--- config.mk ---
export PLATFORM = ihp-sg13g2
export DESIGN_NAME = mult_seq
export DESIGN_NICKNAME = d
export VERILOG_FILES = /design/src/rtl/mult_pkg.sv /design/src/rtl/mult_step.sv /design/src/rtl/mult_seq.sv
export SDC_FILE = /design/constraint.sdc
export NUM_CORES = 1
export LEC_CHECK = 0
export BUFFER_PORTS_ARGS = -buffer_cell sg13g2_buf_2
export CORE_ASPECT_RATIO = 1.1
export CORE_MARGIN = 35
export CORE_UTILIZATION = 61
export CTS_CLUSTER_DIAMETER = 120
export DETAILED_ROUTE_END_ITERATION = 10
export HOLD_SLACK_MARGIN = 0.1
export PLACE_DENSITY = 0.95
export SLEW_MARGIN = 40
export SYNTH_ARGS = -nofsm -noshare
export SYNTH_HDL_FRONTEND = slang
export SYNTH_SLANG_ARGS = --single-unit
--- constraint.sdc ---
create_clock -name clk -period 3.8 [get_ports clk]
set_input_delay 0.19 -clock clk [delete_from_list [all_inputs] [get_ports clk]]
set_output_delay 0.19 -clock clk [all_outputs]
set_load 0.005 [all_outputs]
--- src/rtl/mult_pkg.sv ---
// Shared types and constants for the sequential multiplier.
// Holds the FSM state encoding, default width and counter sizing helper.
package mult_pkg;

  localparam int WIDTH = 32;

  typedef enum logic [1:0] {
    IDLE = 2'd0,
    RUN  = 2'd1,
    DONE = 2'd2
  } state_e;

  function automatic int cnt_w(input int w);
    return (w > 1) ? $clog2(w) : 1;
  endfunction

endpackage

--- src/rtl/mult_step.sv ---
// One radix-2 shift-add iteration on a 2W-bit {acc, multiplier} register.
// Ports: pp_i current partial, mcand_i multiplicand magnitude, pp_o next partial.
module mult_step
  import mult_pkg::*;
#(
  parameter int W = WIDTH
) (
  input  logic [2*W-1:0] pp_i,
  input  logic [W-1:0]   mcand_i,
  output logic [2*W-1:0] pp_o
);

  logic [W:0] sum;

  // pp_i[0] is the multiplier bit under consideration; the
  // carry out of the add is kept and shifted into the top.
  always_comb begin
    sum = {1'b0, pp_i[2*W-1:W]};
    if (pp_i[0]) begin
      sum = sum + {1'b0, mcand_i};
    end
    pp_o = {sum, pp_i[W-1:1]};
  end

endmodule

--- src/rtl/mult_seq.sv ---
// Sequential signed/unsigned multiplier, one shift-add step per cycle.
// Ports: clk, rst_n, start, is_signed, a, b in; busy, done, result, result_hi out.
module mult_seq
  import mult_pkg::*;
#(
  parameter int width = WIDTH
) (
  input  logic             clk,
  input  logic             rst_n,
  input  logic             start,
  input  logic             is_signed,
  input  logic [0:width-1] a,
  input  logic [0:width-1] b,
  output logic             busy,
  output logic             done,
  output logic [0:width-1] result,
  output logic [0:width-1] result_hi
);

  localparam int CW = cnt_w(width);
  localparam logic [CW-1:0] LAST = CW'(width - 1);

  state_e            state_q;
  logic [CW-1:0]     cnt_q;
  logic [width-1:0]  mcand_q;
  logic [2*width-1:0] pp_q;
  logic [2*width-1:0] pp_d;
  logic [2*width-1:0] prod_d;
  logic [2*width-1:0] res_q;
  logic              neg_q;
  logic              busy_q;
  logic              done_q;

  logic [width-1:0]  a_v;
  logic [width-1:0]  b_v;
  logic [width-1:0]  mag_a;
  logic [width-1:0]  mag_b;
  logic              neg_d;

  // Port bit 0 is the MSB, so a plain copy keeps numeric value.
  assign a_v = a;
  assign b_v = b;

  // Magnitudes fit in width bits unsigned, including |min int|.
  assign mag_a = (is_signed && a_v[width-1]) ? -a_v : a_v;
  assign mag_b = (is_signed && b_v[width-1]) ? -b_v : b_v;
  assign neg_d = is_signed && (a_v[width-1] ^ b_v[width-1]);

  mult_step #(
    .W(width)
  ) u_step (
    .pp_i   (pp_q),
    .mcand_i(mcand_q),
    .pp_o   (pp_d)
  );

  // Final sign fix applied to the last step's output directly,
  // so result lands on the same edge as the last iteration.
  assign prod_d = neg_q ? -pp_d : pp_d;

  always_ff @(posedge clk or negedge rst_n) begin
    if (!rst_n) begin
      state_q <= IDLE;
      cnt_q   <= '0;
      mcand_q <= '0;
      pp_q    <= '0;
      neg_q   <= 1'b0;
      busy_q  <= 1'b0;
      done_q  <= 1'b0;
      res_q   <= '0;
    end else begin
      unique case (state_q)
        IDLE, DONE: begin
          done_q <= 1'b0;
          if (start) begin
            state_q <= RUN;
            busy_q  <= 1'b1;
            cnt_q   <= '0;
            mcand_q <= mag_a;
            pp_q    <= {{width{1'b0}}, mag_b};
            neg_q   <= neg_d;
          end else begin
            state_q <= IDLE;
          end
        end
        RUN: begin
          pp_q  <= pp_d;
          cnt_q <= cnt_q + 1'b1;
          if (cnt_q == LAST) begin
            state_q <= DONE;
            busy_q  <= 1'b0;
            done_q  <= 1'b1;
            res_q   <= prod_d;
          end
        end
        default: state_q <= IDLE;
      endcase
    end
  end

  assign busy      = busy_q;
  assign done      = done_q;
  assign result    = res_q[width-1:0];
  assign result_hi = res_q[2*width-1:width];

endmodule

=== Yosys cells after proc, flatten, opt, wreduce, memory -nomap -nowiden ===
Cells that the tools add are included.

* Word-level logic and storage cells: 46
* Bits in registers: 170
* Input port bits: 68
* Output and inout bits: 66

* $add $sub $neg: 5
* Bitwise operators: 1
* Mux-type cells: 16
* Reductions and logical operators: 11
* Eq/ne operators: 5

{| class="wikitable"
|+ Operators with widths
! operator !! number
|-
| 2-to-1 mux 64 bit || 2
|-
| one-hot mux 64 bit (2 select lines) || 1
|-
| 2-to-1 mux 32 bit || 2
|-
| negator 32 bit || 2
|-
| negator 64 bit || 1
|-
| adder 32 x 32 -> 33 bit || 1
|-
| 2-to-1 mux 33 bit || 1
|-
| one-hot mux 5 bit (2 select lines) || 1
|-
| AND reduction 2 bit || 4
|-
| adder 5 x 1 -> 5 bit, second input constant || 1
|-
| == test 5 bit, second input constant || 1
|-
| 2-to-1 mux 5 bit || 1
|-
| 2-to-1 mux 1 bit || 4
|-
| != test 2 bit, second input constant || 2
|-
| one-hot mux 1 bit (2 select lines) || 2
|-
| one-hot mux 2 bit (2 select lines) || 1
|-
| logical AND 1 bit || 3
|-
| AND reduction 3 bit || 1
|-
| == test 2 x 1 -> 1 bit, second input constant || 1
|-
| == test 2 bit, second input constant || 1
|-
| zero test 2 bit || 1
|-
| 2-to-1 mux 2 bit || 1
|-
| nonzero test 2 bit || 1
|-
| OR reduction 2 bit || 1
|-
| bitwise XOR 1 bit || 1
|}

=== Logic depth before layout (Yosys ltp) ===
Gate-level depths: netlist of the first run.

* Word-level depth: 4
* Gate-level depth with buffers: 20
* Mapped depth without buffers: 15

=== Cells and area by module ===
Synthesis of the first run repeated with hierarchy kept, for this count alone.

* Cells, all modules: 1450
* Area, all modules: 20776.1 um^2

{| class="wikitable"
|+ Modules (own cells, without submodules)
! module !! seq. area each (um^2) !! times used !! cells an instance !! area an instance (um^2)
|-
| mult_seq || 8328.1 || 1 || 1121 || 17495.7
|-
| mult_step || 0.0 || 1 || 329 || 3280.4
|}

=== Worst setup path before layout of the first run ===
Ideal clock, no wire load.

* Kind: flip-flop to flip-flop
* Start: register pp_q[1]
* End: register res_q[63]
* Slack: 927 ps
* Required time: 3679 ps
* Arrival time: 2753 ps
* Cell stages (with the launch flop): 19
* Cell sequence: dfrbpq_1 -> buf_8 -> or3_2 -> or4_1 -> buf_4 -> nor4_2 -> nand3_1 -> nor2_2 -> nand3_1 -> nor4_2 -> nand3_1 -> nor4_2 -> and4_1 -> buf_8 -> and4_2 -> nand4_1 -> or2_1 -> or4_1 -> nand3_1

* Word-level cells in the longest chain between the ends: 2

{| class="wikitable"
|+ RTL lines
! element !! line !! source
|-
| start, declared || mult_seq.sv:26 || <nowiki>logic [2*width-1:0] pp_q;</nowiki>
|-
| start signal, assigned || mult_seq.sv:80 || <nowiki>pp_q <= {{width{1'b0}}, mag_b};</nowiki>
|-
| start signal, assigned || mult_seq.sv:87 || <nowiki>pp_q <= pp_d;</nowiki>
|-
| negator 64 bit || mult_seq.sv:59 || <nowiki>assign prod_d = neg_q ? -pp_d : pp_d;</nowiki>
|-
| 2-to-1 mux 64 bit || mult_seq.sv:59 ||
|-
| end signal, assigned || mult_seq.sv:93 || <nowiki>res_q <= prod_d;</nowiki>
|-
| end, declared || mult_seq.sv:29 || <nowiki>logic [2*width-1:0] res_q;</nowiki>
|}

Every way passes these cells.
A chain may end at the register's enable or synchronous reset.

=== Final worst setup path of the first run ===
* Start: input b[31] in the netlist's numbering
* End: register pp_q[31]

* Word-level cells in the longest chain between the ends: 4

{| class="wikitable"
|+ RTL lines
! element !! line !! source
|-
| start, declared || mult_seq.sv:13 || <nowiki>input logic [0:width-1] b,</nowiki>
|-
| negator 32 bit || mult_seq.sv:46 || <nowiki>assign mag_b = (is_signed && b_v[width-1]) ? -b_v : b_v;</nowiki>
|-
| 2-to-1 mux 32 bit || mult_seq.sv:46 ||
|-
| 2-to-1 mux 64 bit || mult_seq.sv:75 || <nowiki>if (start) begin</nowiki>
|-
| one-hot mux 64 bit (2 select lines) || mult_seq.sv:72 || <nowiki>unique case (state_q)</nowiki>
|}

Every way passes these cells. The select of a mux whose other input is x is not followed.

==> results.md, run 1 <==
* P_sw at 3.93 mW
* Pwr Total at 10.6 mW
* GP Congestion at 0.551
* Maximum number of pins on one net before global-route repair at 17
* End point of the critical path: pp_q[31]$_DFFE_PN0P_
* I/O Buffers at 133
* Top Usage Layer GRT: Metal2
* Post-CTS Repair Setup Buffers at 0
* Part of the power in registers at 0.399
* Dpl cell area at 0.0226 mm^2
* Setup crit start kind: input pin
* Pins Over Slew Limit at 0
* Std-Cell Rows at 51
* Internal at 6.66 mW
* Routed wl Metal4 at 5070 um
* Initial antenna violation count at 1
* HPWL after detailed placement at 37,800 um
* Setup Viol. Count Final at 0
* Maximum fanout along the worst path at 5
* Die Wd at 250 um
* Root buf cell: buf_8
* Comb power frac at 0.422
* Worst reg-to-reg setup slack at 360 ps
* Routed vias at 12,400
* LEAKAGE at 788 nW
* Post-route setup TNS at 0 ps
* Tot GR Track Use at 0.102
* Global-route wire length before repair at 80,200 um
* Post-Syn Instances at 1,533
* Worst r2r src: pp_q[2]$_DFFE_PN0P_
* Area contributors post-synth: dfrbpq_1 (39%), o21ai_1 (9.1%), nand2_1 (6.9%)
* R2R Path End: res_q[63]$_DFFE_PN0P_
* Worst reg-to-reg path cell count at 15
* Vias in the first global route at 11,300
* Switch share at 0.371
* # IOs at 134
* H-tree levels at 5
* Crit end category: register
* Fin nets at 1,847
* Die Y at 268 um
* Setup CP Type: input pin to register
* N_taps at 0
* CTS tree: done
* Crit path from: b[31]
* Dpl cells at 1,662
* Max-fanout violation count at 1
* Final Critical Period at 3480 ps
* Setup repair after global routing missed its margin: false
* Clk Latency, worst-skew pair at 380 ps
* Placeable Area at 0.0345 mm^2
* Cell taking the most area after synthesis: dfrbpq_1
* # diodes at 0
* DR WL/cell at 29.5 um
* VDD IR max at 7.86 mV
* Synth-to-Final Area Change at 16.4%
* Clock power frac at 0.179
* Power per cell area at 420 mW/mm^2
* Max_cap viols at 0
* Avg Synthesized Cell Area at 14.1 um^2
* Iter 0 DRT Violations at 1,121
* Metal2 Use GR at 0.272
* Clock transition at the registers of the reported paths at 30 ps
* GR Metal3 Demand/Resource at 0.139
* Net Count, Synth at 1,601
* Routed WL at 52,800 um
* Synth warn at 1
* GR Util Metal4 at 0.00926
* Register area share after synthesis at 0.385
* Cell variety after synth at 35
* Critical path arrival at 3730 ps
* DR DRC count at 0
* Most common cell in the synthesized netlist: o21ai_1
* #FFs+latches synth at 170
* Via/cell ratio at 6.93
* Data required time of the critical path at 4050 ps
* Die area at 0.0668 mm^2
* Antenna-violating nets left at 0
* Synth top area share at 0.385
* Layout Cells excl Fill at 1,787
* Maximum buffer depth of the clock tree at 3
* Ratio of final minimum period to clock period at 0.915
* GRT Residual Overflow at 0
* Mapped cell area at 0.0216 mm^2
* First drt pass iteration count at 5
* Hold Crit Class: input pin to register
* Metal3 routed wirelength at 20,600 um
* Share of cells above drive strength 1 at 0.112
* Slew @ Worst Pin at 558 ps
* Failing checks: fanout limit
* Final hold violation count at 0
* F_max at 0.288 GHz
* Status: complete, but fails checks
* Routed Metal2 length at 27,100 um
* Post-route design area at 0.0252 mm^2
* Starting Density at 0.627
* Skew final at 13.9 ps
* Rel. slew slack at 0.778
* CTS Buf Count at 49
* Commonest cells in the synthesized netlist: o21ai_1 (216), nand2_1 (206), dfrbpq_1 (170)
* Sink Count at 170
* Ys flop type: dfrbpq_1
==> cells in the final DEF, fill, tap and decap left out <==
cell,count
a21o_1,27
a21oi_1,74
a221oi_1,20
a22oi_1,49
and2_1,29
and3_1,12
and4_1,8
and4_2,3
buf_1,134
buf_16,16
buf_2,133
buf_8,33
dfrbpq_1,170
dlygate4sd3_1,66
inv_1,70
mux2_1,12
mux2_2,1
nand2_1,206
nand2b_1,22
nand3_1,57
nand3b_1,8
nand4_1,25
nor2_1,107
nor2_2,1
nor2b_1,14
nor3_1,40
nor4_1,23
nor4_2,8
o21ai_1,216
or2_1,21
or2_2,2
or3_1,5
or3_2,3
or4_1,3
xnor2_1,88
xor2_1,81
==> cell type report <==
type                    count  area (um^2)
repair buffers            333         3260
multi-input cells        1165        11700
clock buffers              49         1500
inverters                  60          327
fillers                  1441         9330
clock inverters            10         54.4
flip-flops and latches    170         8330
==> kinds of logic after synthesis <==
| kind of cell | after synthesis | share of synthesized area |
|---|---|---|
| compound gates | 386 | 0.175 |
| xor+xnor | 169 | 0.113 |
| buf+inv | 198 | 0.0732 |
| flops | 170 | 0.385 |
| mux | 13 | 0.0110 |
| simple gates | 597 | 0.242 |
==> repair_timing <==
action,CTS,global route
endpoints found under the hold margin,66,1
resized for setup,0,0
hold buffers,65,1
==> per-stage QoR <==
stage | hold WS (ps) | utilization | setup slack (ps)
finish | 162 | 0.730 | 322
global placement | 271 | 0.653 | 560
floorplan | 270 | - | 927
detailed placement | 275 | 0.653 | 417
CTS | 109 | 0.729 | 412
global route | 137 | 0.730 | 72.1
==> flip-flops by register name, indices dropped and copies added, names as in the netlist <==
signal	cells
cnt_q	5
mcand_q	32
pp_q	64
done	1
busy	1
neg_q	1
res_q	64
state_q	2
==> power groups by stage <==
| stage | Combinational, mW | Clock (mW) | Sequential [mW] |
|---|---|---|---|
| after global routing | 4.90 | 1.98 | 4.30 |
| after detailed placement | 4.23 | 0 | 4.20 |
| after CTS | 4.36 | 1.87 | 4.20 |
| after floorplan | 3.38 | 0 | 3.90 |
| after global placement | 4.06 | 0 | 4.15 |
| final | 4.47 | 1.89 | 4.23 |
==> worst min path at each step <==
| stage | end | slack [ps] | from | cells past startpoint |
|---|---|---|---|---|
| 6_report | pp_q[15]$_DFFE_PN0P_ | 160 | b[16] | 3 |
| 5_1_grt | pp_q[15]$_DFFE_PN0P_ | 140 | b[16] | 3 |
| 4_1_cts | pp_q[14]$_DFFE_PN0P_ | 110 | b[17] | 3 |
| 3_5_place_dp | res_q[42]$_DFFE_PN0P_ | 270 | res_q[42]$_DFFE_PN0P_ | 2 |
| 3_3_place_gp | mcand_q[16]$_DFFE_PN0P_ | 270 | mcand_q[16]$_DFFE_PN0P_ | 2 |
| 2_1_floorplan | res_q[15]$_DFFE_PN0P_ | 270 | res_q[15]$_DFFE_PN0P_ | 2 |
==> metal layers <==
layer,share of wire,vias up
Metal5,0.0014,-
Metal1,-,5873
Metal2,0.51,5722
Metal4,0.096,11
Metal3,0.39,780
==> worst max-delay path, stage by stage <==
cell and delay (ps):
dlygate4sd3_1 380, buf_2 120, nor4_2 210, nand4_1 250, nor4_2 230, nand3b_1 280
nor4_1 200, nor2b_1 170, nor2b_1 140, nand2b_1 140, nor4_2 180, nand3_1 240
nor4_1 240, nor2b_1 210, nand3_1 120, nand3_1 60, dlygate4sd3_1 360
Power figures use the tool's default switching activity.
==> run 2: changes to the inputs <==
- CORE_MARGIN: 35 -> unset
==> run 2 against run 1 <==
  * Clock skew down 2.2 ps
  * Critical path depth down 2
  * Clock power barely moved
  * Fmax is 3.2% lower
  * Setup slack worse by 120 ps
  * Sequential share of layout area about the same
  * Critical path type is now register to register
  * The flow still finishes with violations (fanout limit)
  * Cell area about the same
  * Cell count decreased by 0.17%
==> results.md, run 2 (synthesized netlist as in run 1, its figures left out) <==
* Commonest non-fill, non-tap cells in the layout: o21ai_1 (216), nand2_1 (206), dfrbpq_1 (170)
* Die Wd at 215 um
* Regs by FF count: pp_q: 64 flops, res_q: 64 flops, mcand_q: 32 flops
* Worst reg-to-reg setup slack at 210 ps
* Fin nets at 1,844
* Routed vias at 12,800
* Top sig layer: Metal5
* Status: complete, but fails checks
* Global-route wire length before repair at 80,800 um
* Tot GR Track Use at 0.137
* Vias in the first global route at 11,600
* LEAKAGE at 796 nW
* First drt pass iteration count at 5
* GP Congestion at 0.517
* Maximum number of pins on one net before global-route repair at 17
* End point of the critical path: res_q[63]$_DFFE_PN0P_
* Setup crit start kind: register
* Failing checks: fanout limit
* Starting Density at 0.627
* Pins Over Slew Limit at 0
* Slew @ Worst Pin at 638 ps
* Maximum fanout along the worst path at 7
* VDD IR max at 9.43 mV
* F_max at 0.278 GHz
* Placeable Area at 0.0345 mm^2
* Clk Latency, worst-skew pair at 370 ps
* Final hold violation count at 0
* Maximum buffer depth of the clock tree at 3
* Root buf cell: buf_8
* Share of cells above drive strength 1 at 0.113
* Max-fanout violation count at 1
* Dpl cells at 1,660
* Hold Crit Class: input pin to register
* Metal3 routed wirelength at 19,700 um
* R2R Path End: res_q[63]$_DFFE_PN0P_
* Via/cell ratio at 7.16
* Crit end category: register
* Antenna-violating nets left at 0
* Worst r2r src: pp_q[2]$_DFFE_PN0P_
* Routed wl Metal4 at 6920 um
* Layout Cells excl Fill at 1,784
* GRT Residual Overflow at 0
* Rel. slew slack at 0.746
* HPWL after detailed placement at 36,300 um
* Final design utilization at 0.729
* Power per cell area at 423 mW/mm^2
* Worst reg-to-reg path cell count at 15
* Commonest non-fill, non-tap cell in the layout: o21ai_1
* H-tree levels at 5
* Worst hold slack at 134 ps
* Synth-to-Final Area Change at 16.4%
* DR WL/cell at 29.9 um
* Routed WL at 53,400 um
* I/O Buffers at 133
* CTS Buf Count at 49
* Die area at 0.0499 mm^2
* Data required time of the critical path at 4040 ps
* Critical path arrival at 3840 ps
* Routed Metal2 length at 26,500 um
* # diodes at 0
* Sink Count at 170
* Setup CP Type: register to register
* Ratio of final minimum period to clock period at 0.946
* Iter 0 DRT Violations at 1,170
* N_taps at 0
* # IOs at 134
* Die Y at 233 um
* Initial antenna violation count at 0
* CTS tree: done
* Setup Viol. Count Final at 0
* Final Critical Period at 3590 ps
* Post-CTS Repair Setup Buffers at 0
* Crit path from: pp_q[2]$_DFFE_PN0P_
* Clock transition at the registers of the reported paths at 40 ps
* Skew final at 11.7 ps
* Max_cap viols at 0
* DR DRC count at 0
* Std-Cell Rows at 51
==> run 2: final cells by class <==
cell class	instances	area, um^2
Clock buffer	49	1500
Sequential cell	170	8330
Inverter	60	327
Timing Repair Buffer	330	3230
Clock inverter	10	54.4
Fill cell	1420	9340
Multi-Input combinational cell	1165	11700
==> run 2: worst min-delay path by stage <==
stage,startpoint,endpoint,depth (start not counted)
after floorplan,res_q[15]$_DFFE_PN0P_,res_q[15]$_DFFE_PN0P_,2
after global placement,res_q[23]$_DFFE_PN0P_,res_q[23]$_DFFE_PN0P_,2
after detailed placement,res_q[13]$_DFFE_PN0P_,res_q[13]$_DFFE_PN0P_,2
after CTS,b[24],pp_q[7]$_DFFE_PN0P_,3
after global routing,a[14],mcand_q[17]$_DFFE_PN0P_,3
final,b[6],pp_q[25]$_DFFE_PN0P_,3
==> run 2: power by group <==
part | internal, mW | switching, mW | total, mW
logic | 1.75 | 2.75 | 4.51
clock network | 1.26 | 0.637 | 1.89
registers | 3.63 | 0.622 | 4.25
total | 6.64 | 4.01 | 10.7
==> run 2: worst max-delay path, cell delays in order, from the launching register on <==
cell and delay, ps:
dfrbpq_1 250, or3_2 230, or4_1 290, nor4_2 250, nand3_1 270, nor2_2 130, nand3_1 200, nor4_2 210
nand3_1 210, nor4_2 290, and4_1 290, and4_2 230, nand4_1 190, or2_1 170, or4_1 190, nand3_1 50
==> run 2: metrics by stage <==
| stage | power [mW] | setup WS, ps | TNS, ps | area [um^2] |
|---|---|---|---|---|
| floorplan | 7.27 | 927 | 0 | 21600 |
| global placement | 8.18 | 568 | 0 | 22500 |
| detailed placement | 8.42 | 401 | 0 | 22500 |
| CTS | 10.4 | 335 | 0 | 25100 |
| global route | 11.2 | -29.6 | -29.6 | 25200 |
| finish | 10.7 | 206 | 0 | 25200 |
==> run 2: what timing repair did <==
action | 4_1_cts | 5_1_grt
endpoints found under the hold margin | 67 | 2
gates resized for setup | 0 | 1
endpoints found under the setup margin | 0 | 2
hold buffers | 63 | 2
==> run 2: per-layer routing <==
metal / global-route usage / vias up
Metal1: - / 5870
Metal2: 0.366 / 5839
Metal3: 0.178 / 1029
Metal4: 0.0217 / 34
Metal5: 0 / -
==> run 3: changes to the inputs <==
- REMOVE_ABC_BUFFERS: unset -> 1
==> run 3 against run 2 <==
  * The run still ends with fanout limit unresolved
  * Cell area hardly changed
  * Clock skew fell by 2.1 ps
  * Via count increased by 0.38%
  * Count of clock-buffer cells in the layout stayed put
  * Sequential power about the same
  * Critical path type unchanged
  * Critical endpoint unchanged
  * Highest routed layer unchanged
==> results.md, run 3 (synthesized netlist as in run 1, its figures left out) <==
* R2R Path End: res_q[63]$_DFFE_PN0P_
* Setup CP Type: register to register
* VDD IR max at 4.70 mV
* Rel. slew slack at 0.826
* Pwr Total at 10.6 mW
* Hold Crit Class: input pin to register
* Placeable Area at 0.0345 mm^2
* Maximum number of pins on one net before global-route repair at 17
* Max-fanout violation count at 1
* Clk Latency, worst-skew pair at 380 ps
* Starting Density at 0.627
* Setup crit start kind: register
* GRT Residual Overflow at 0
* GP Congestion at 0.566
* Part of the power in registers at 0.402
* Antenna-violating nets left at 0
* Maximum buffer depth of the clock tree at 3
* Via/cell ratio at 7.18
* Critical path arrival at 3840 ps
* N_taps at 0
* Commonest non-fill, non-tap cells in the layout: o21ai_1 (216), nand2_1 (206), dfrbpq_1 (170)
* F_max at 0.279 GHz
* Maximum fanout along the worst path at 7
* Skew final at 9.63 ps
* Post-route design area at 0.0252 mm^2
* Dpl cells at 1,658
* Power per cell area at 422 mW/mm^2
* Data required time of the critical path at 4050 ps
* LEAKAGE at 800 nW
* Hold Crit Start: b[16]
* Pins Over Slew Limit at 0
* Die Wd at 215 um
* Comb power frac at 0.420
* Dpl cell area at 0.0225 mm^2
* P_sw at 3.98 mW
* Crit end category: register
* Root buf cell: buf_8
* CTS resizes at 0
* Hold Path Sink: pp_q[15]$_DFFE_PN0P_
* DR WL/cell at 30.1 um
* Tot GR Track Use at 0.141
* Slowest CP cell: nor4_2
* CTS Buf Count at 49
* Routed WL at 53,700 um
* Global-route wire length before repair at 83,000 um
* Share of cells above drive strength 1 at 0.113
* Top delay family on crit path: simple AND/OR/NAND/NOR gates
* Worst reg-to-reg setup slack at 210 ps
* CTS tree: done
* Final Critical Period at 3590 ps
* Vias in the first global route at 11,900
* Worst r2r src: pp_q[1]$_DFFE_PN0P_
* Regs by FF count: pp_q: 64 flops, res_q: 64 flops, mcand_q: 32 flops
* Setup Viol. Count Final at 0
* Clock power frac at 0.178
* Setup repair after global routing missed its margin: false
* Layout Cells excl Fill at 1,785
* Fin nets at 1,845
* Worst hold path depth at 3
* # diodes at 0
* Initial antenna violation count at 0
* Switch share at 0.375
* Internal at 6.64 mW
* First drt pass iteration count at 5
* Routed vias at 12,800
* H-tree levels at 5
* Crit path buf inv count at 1
* Slew @ Worst Pin at 435 ps
* Status: complete, but fails checks
* Max_cap viols at 0
* Std-Cell Rows at 51
* DR DRC count at 0
* # IOs at 134
* Worst path max stage delay at 310 ps
* Ratio of final minimum period to clock period at 0.945
* Critical-path cell list: or3_2 -> or4_1 -> nor4_2 -> nand3_1 -> buf_4 -> nor2_2 -> nand3_1 -> nor4_2 -> nand3_1 -> nor4_2 -> and4_1 -> and4_2 -> nand4_1 -> or2_1 -> or4_1 -> nand3_1
* Commonest non-fill, non-tap cell in the layout: o21ai_1
* Final hold violation count at 0
* Worst reg-to-reg path cell count at 16
* CP dominant cell by count: nand3_1
* Die Y at 233 um
* I/O Buffers at 133
* Iter 0 DRT Violations at 1,196
* Failing checks: fanout limit
* Synth-to-Final Area Change at 16.4%
* HPWL after detailed placement at 35,600 um
* Clock transition at the registers of the reported paths at 30 ps
* Die area at 0.0499 mm^2
* Sink Count at 170
-- run 3: changes by cell type in the layout (fill, tap and decap cells not counted), sizes merged --
cell / delta
buf: +1
-- run 3: worst max-delay path by stage --
| stage | endpoint | cells past startpoint | from | slack (ps) |
|---|---|---|---|---|
| 6_report | res_q[63]$_DFFE_PN0P_ | 16 | pp_q[1]$_DFFE_PN0P_ | 210 |
| 5_1_grt | res_q[63]$_DFFE_PN0P_ | 16 | pp_q[1]$_DFFE_PN0P_ | 2 |
| 4_1_cts | res_q[63]$_DFFE_PN0P_ | 15 | pp_q[1]$_DFFE_PN0P_ | 200 |
| 3_5_place_dp | res_q[63]$_DFFE_PN0P_ | 15 | pp_q[2]$_DFFE_PN0P_ | 360 |
| 3_3_place_gp | res_q[63]$_DFFE_PN0P_ | 15 | pp_q[2]$_DFFE_PN0P_ | 540 |
| 2_1_floorplan | res_q[63]$_DFFE_PN0P_ | 7 | state_q[0]$_DFFE_PN0P_ | -1400 |
-- run 3: worst reg2reg max path, delay by kind of cell (launching register included) --
kind          cells  stage delay [ps]
simple gates     15             3120
flops             1              230
buf+inv           1              130
-- run 3: what timing repair did --
item | in CTS | in global routing
hold buffers | 64 | 1
setup endpoints to repair | 0 | 4
hold endpoints to repair | 63 | 1
setup buffers | 0 | 3
-- run 3: area by class of cell --
class	count	area, um^2
Multi-Input combinational cell	1165	11700
Fill cell	1383	9340
Sequential cell	170	8330
Timing Repair Buffer	331	3240
Clock buffer	49	1500
Inverter	60	327
Clock inverter	10	54.4
-- run 3: metal layers --
layer   vias up  track usage  wire length (um)
Metal5        -            0                76
Metal4       15       0.0221              6960
Metal3     1025        0.190             20800
Metal2     5903        0.368             25900
Metal1     5877            -                 -
-- run 3: power by group through the flow --
stage / clock network [mW] / logic (mW) / registers, mW
6_report: 1.89 / 4.46 / 4.27
5_1_grt: 1.98 / 4.86 / 4.34
4_1_cts: 1.89 / 4.30 / 4.23
3_5_place_dp: 0 / 4.13 / 4.23
3_3_place_gp: 0 / 3.95 / 4.19
2_1_floorplan: 0 / 2.80 / 4.19
-- run 3: stage by stage --
stage / utilization / worst slack [ps] / hold slack [ps] / TNS [ps]
6_report: 0.729 / 210 / 148 / 0
5_1_grt: 0.729 / 2.13 / 122 / 0
4_1_cts: 0.728 / 199 / 100 / 0
3_5_place_dp: 0.653 / 359 / 276 / 0
3_3_place_gp: 0.653 / 539 / 272 / 0
2_1_floorplan: - / -1400 / 270 / -31800
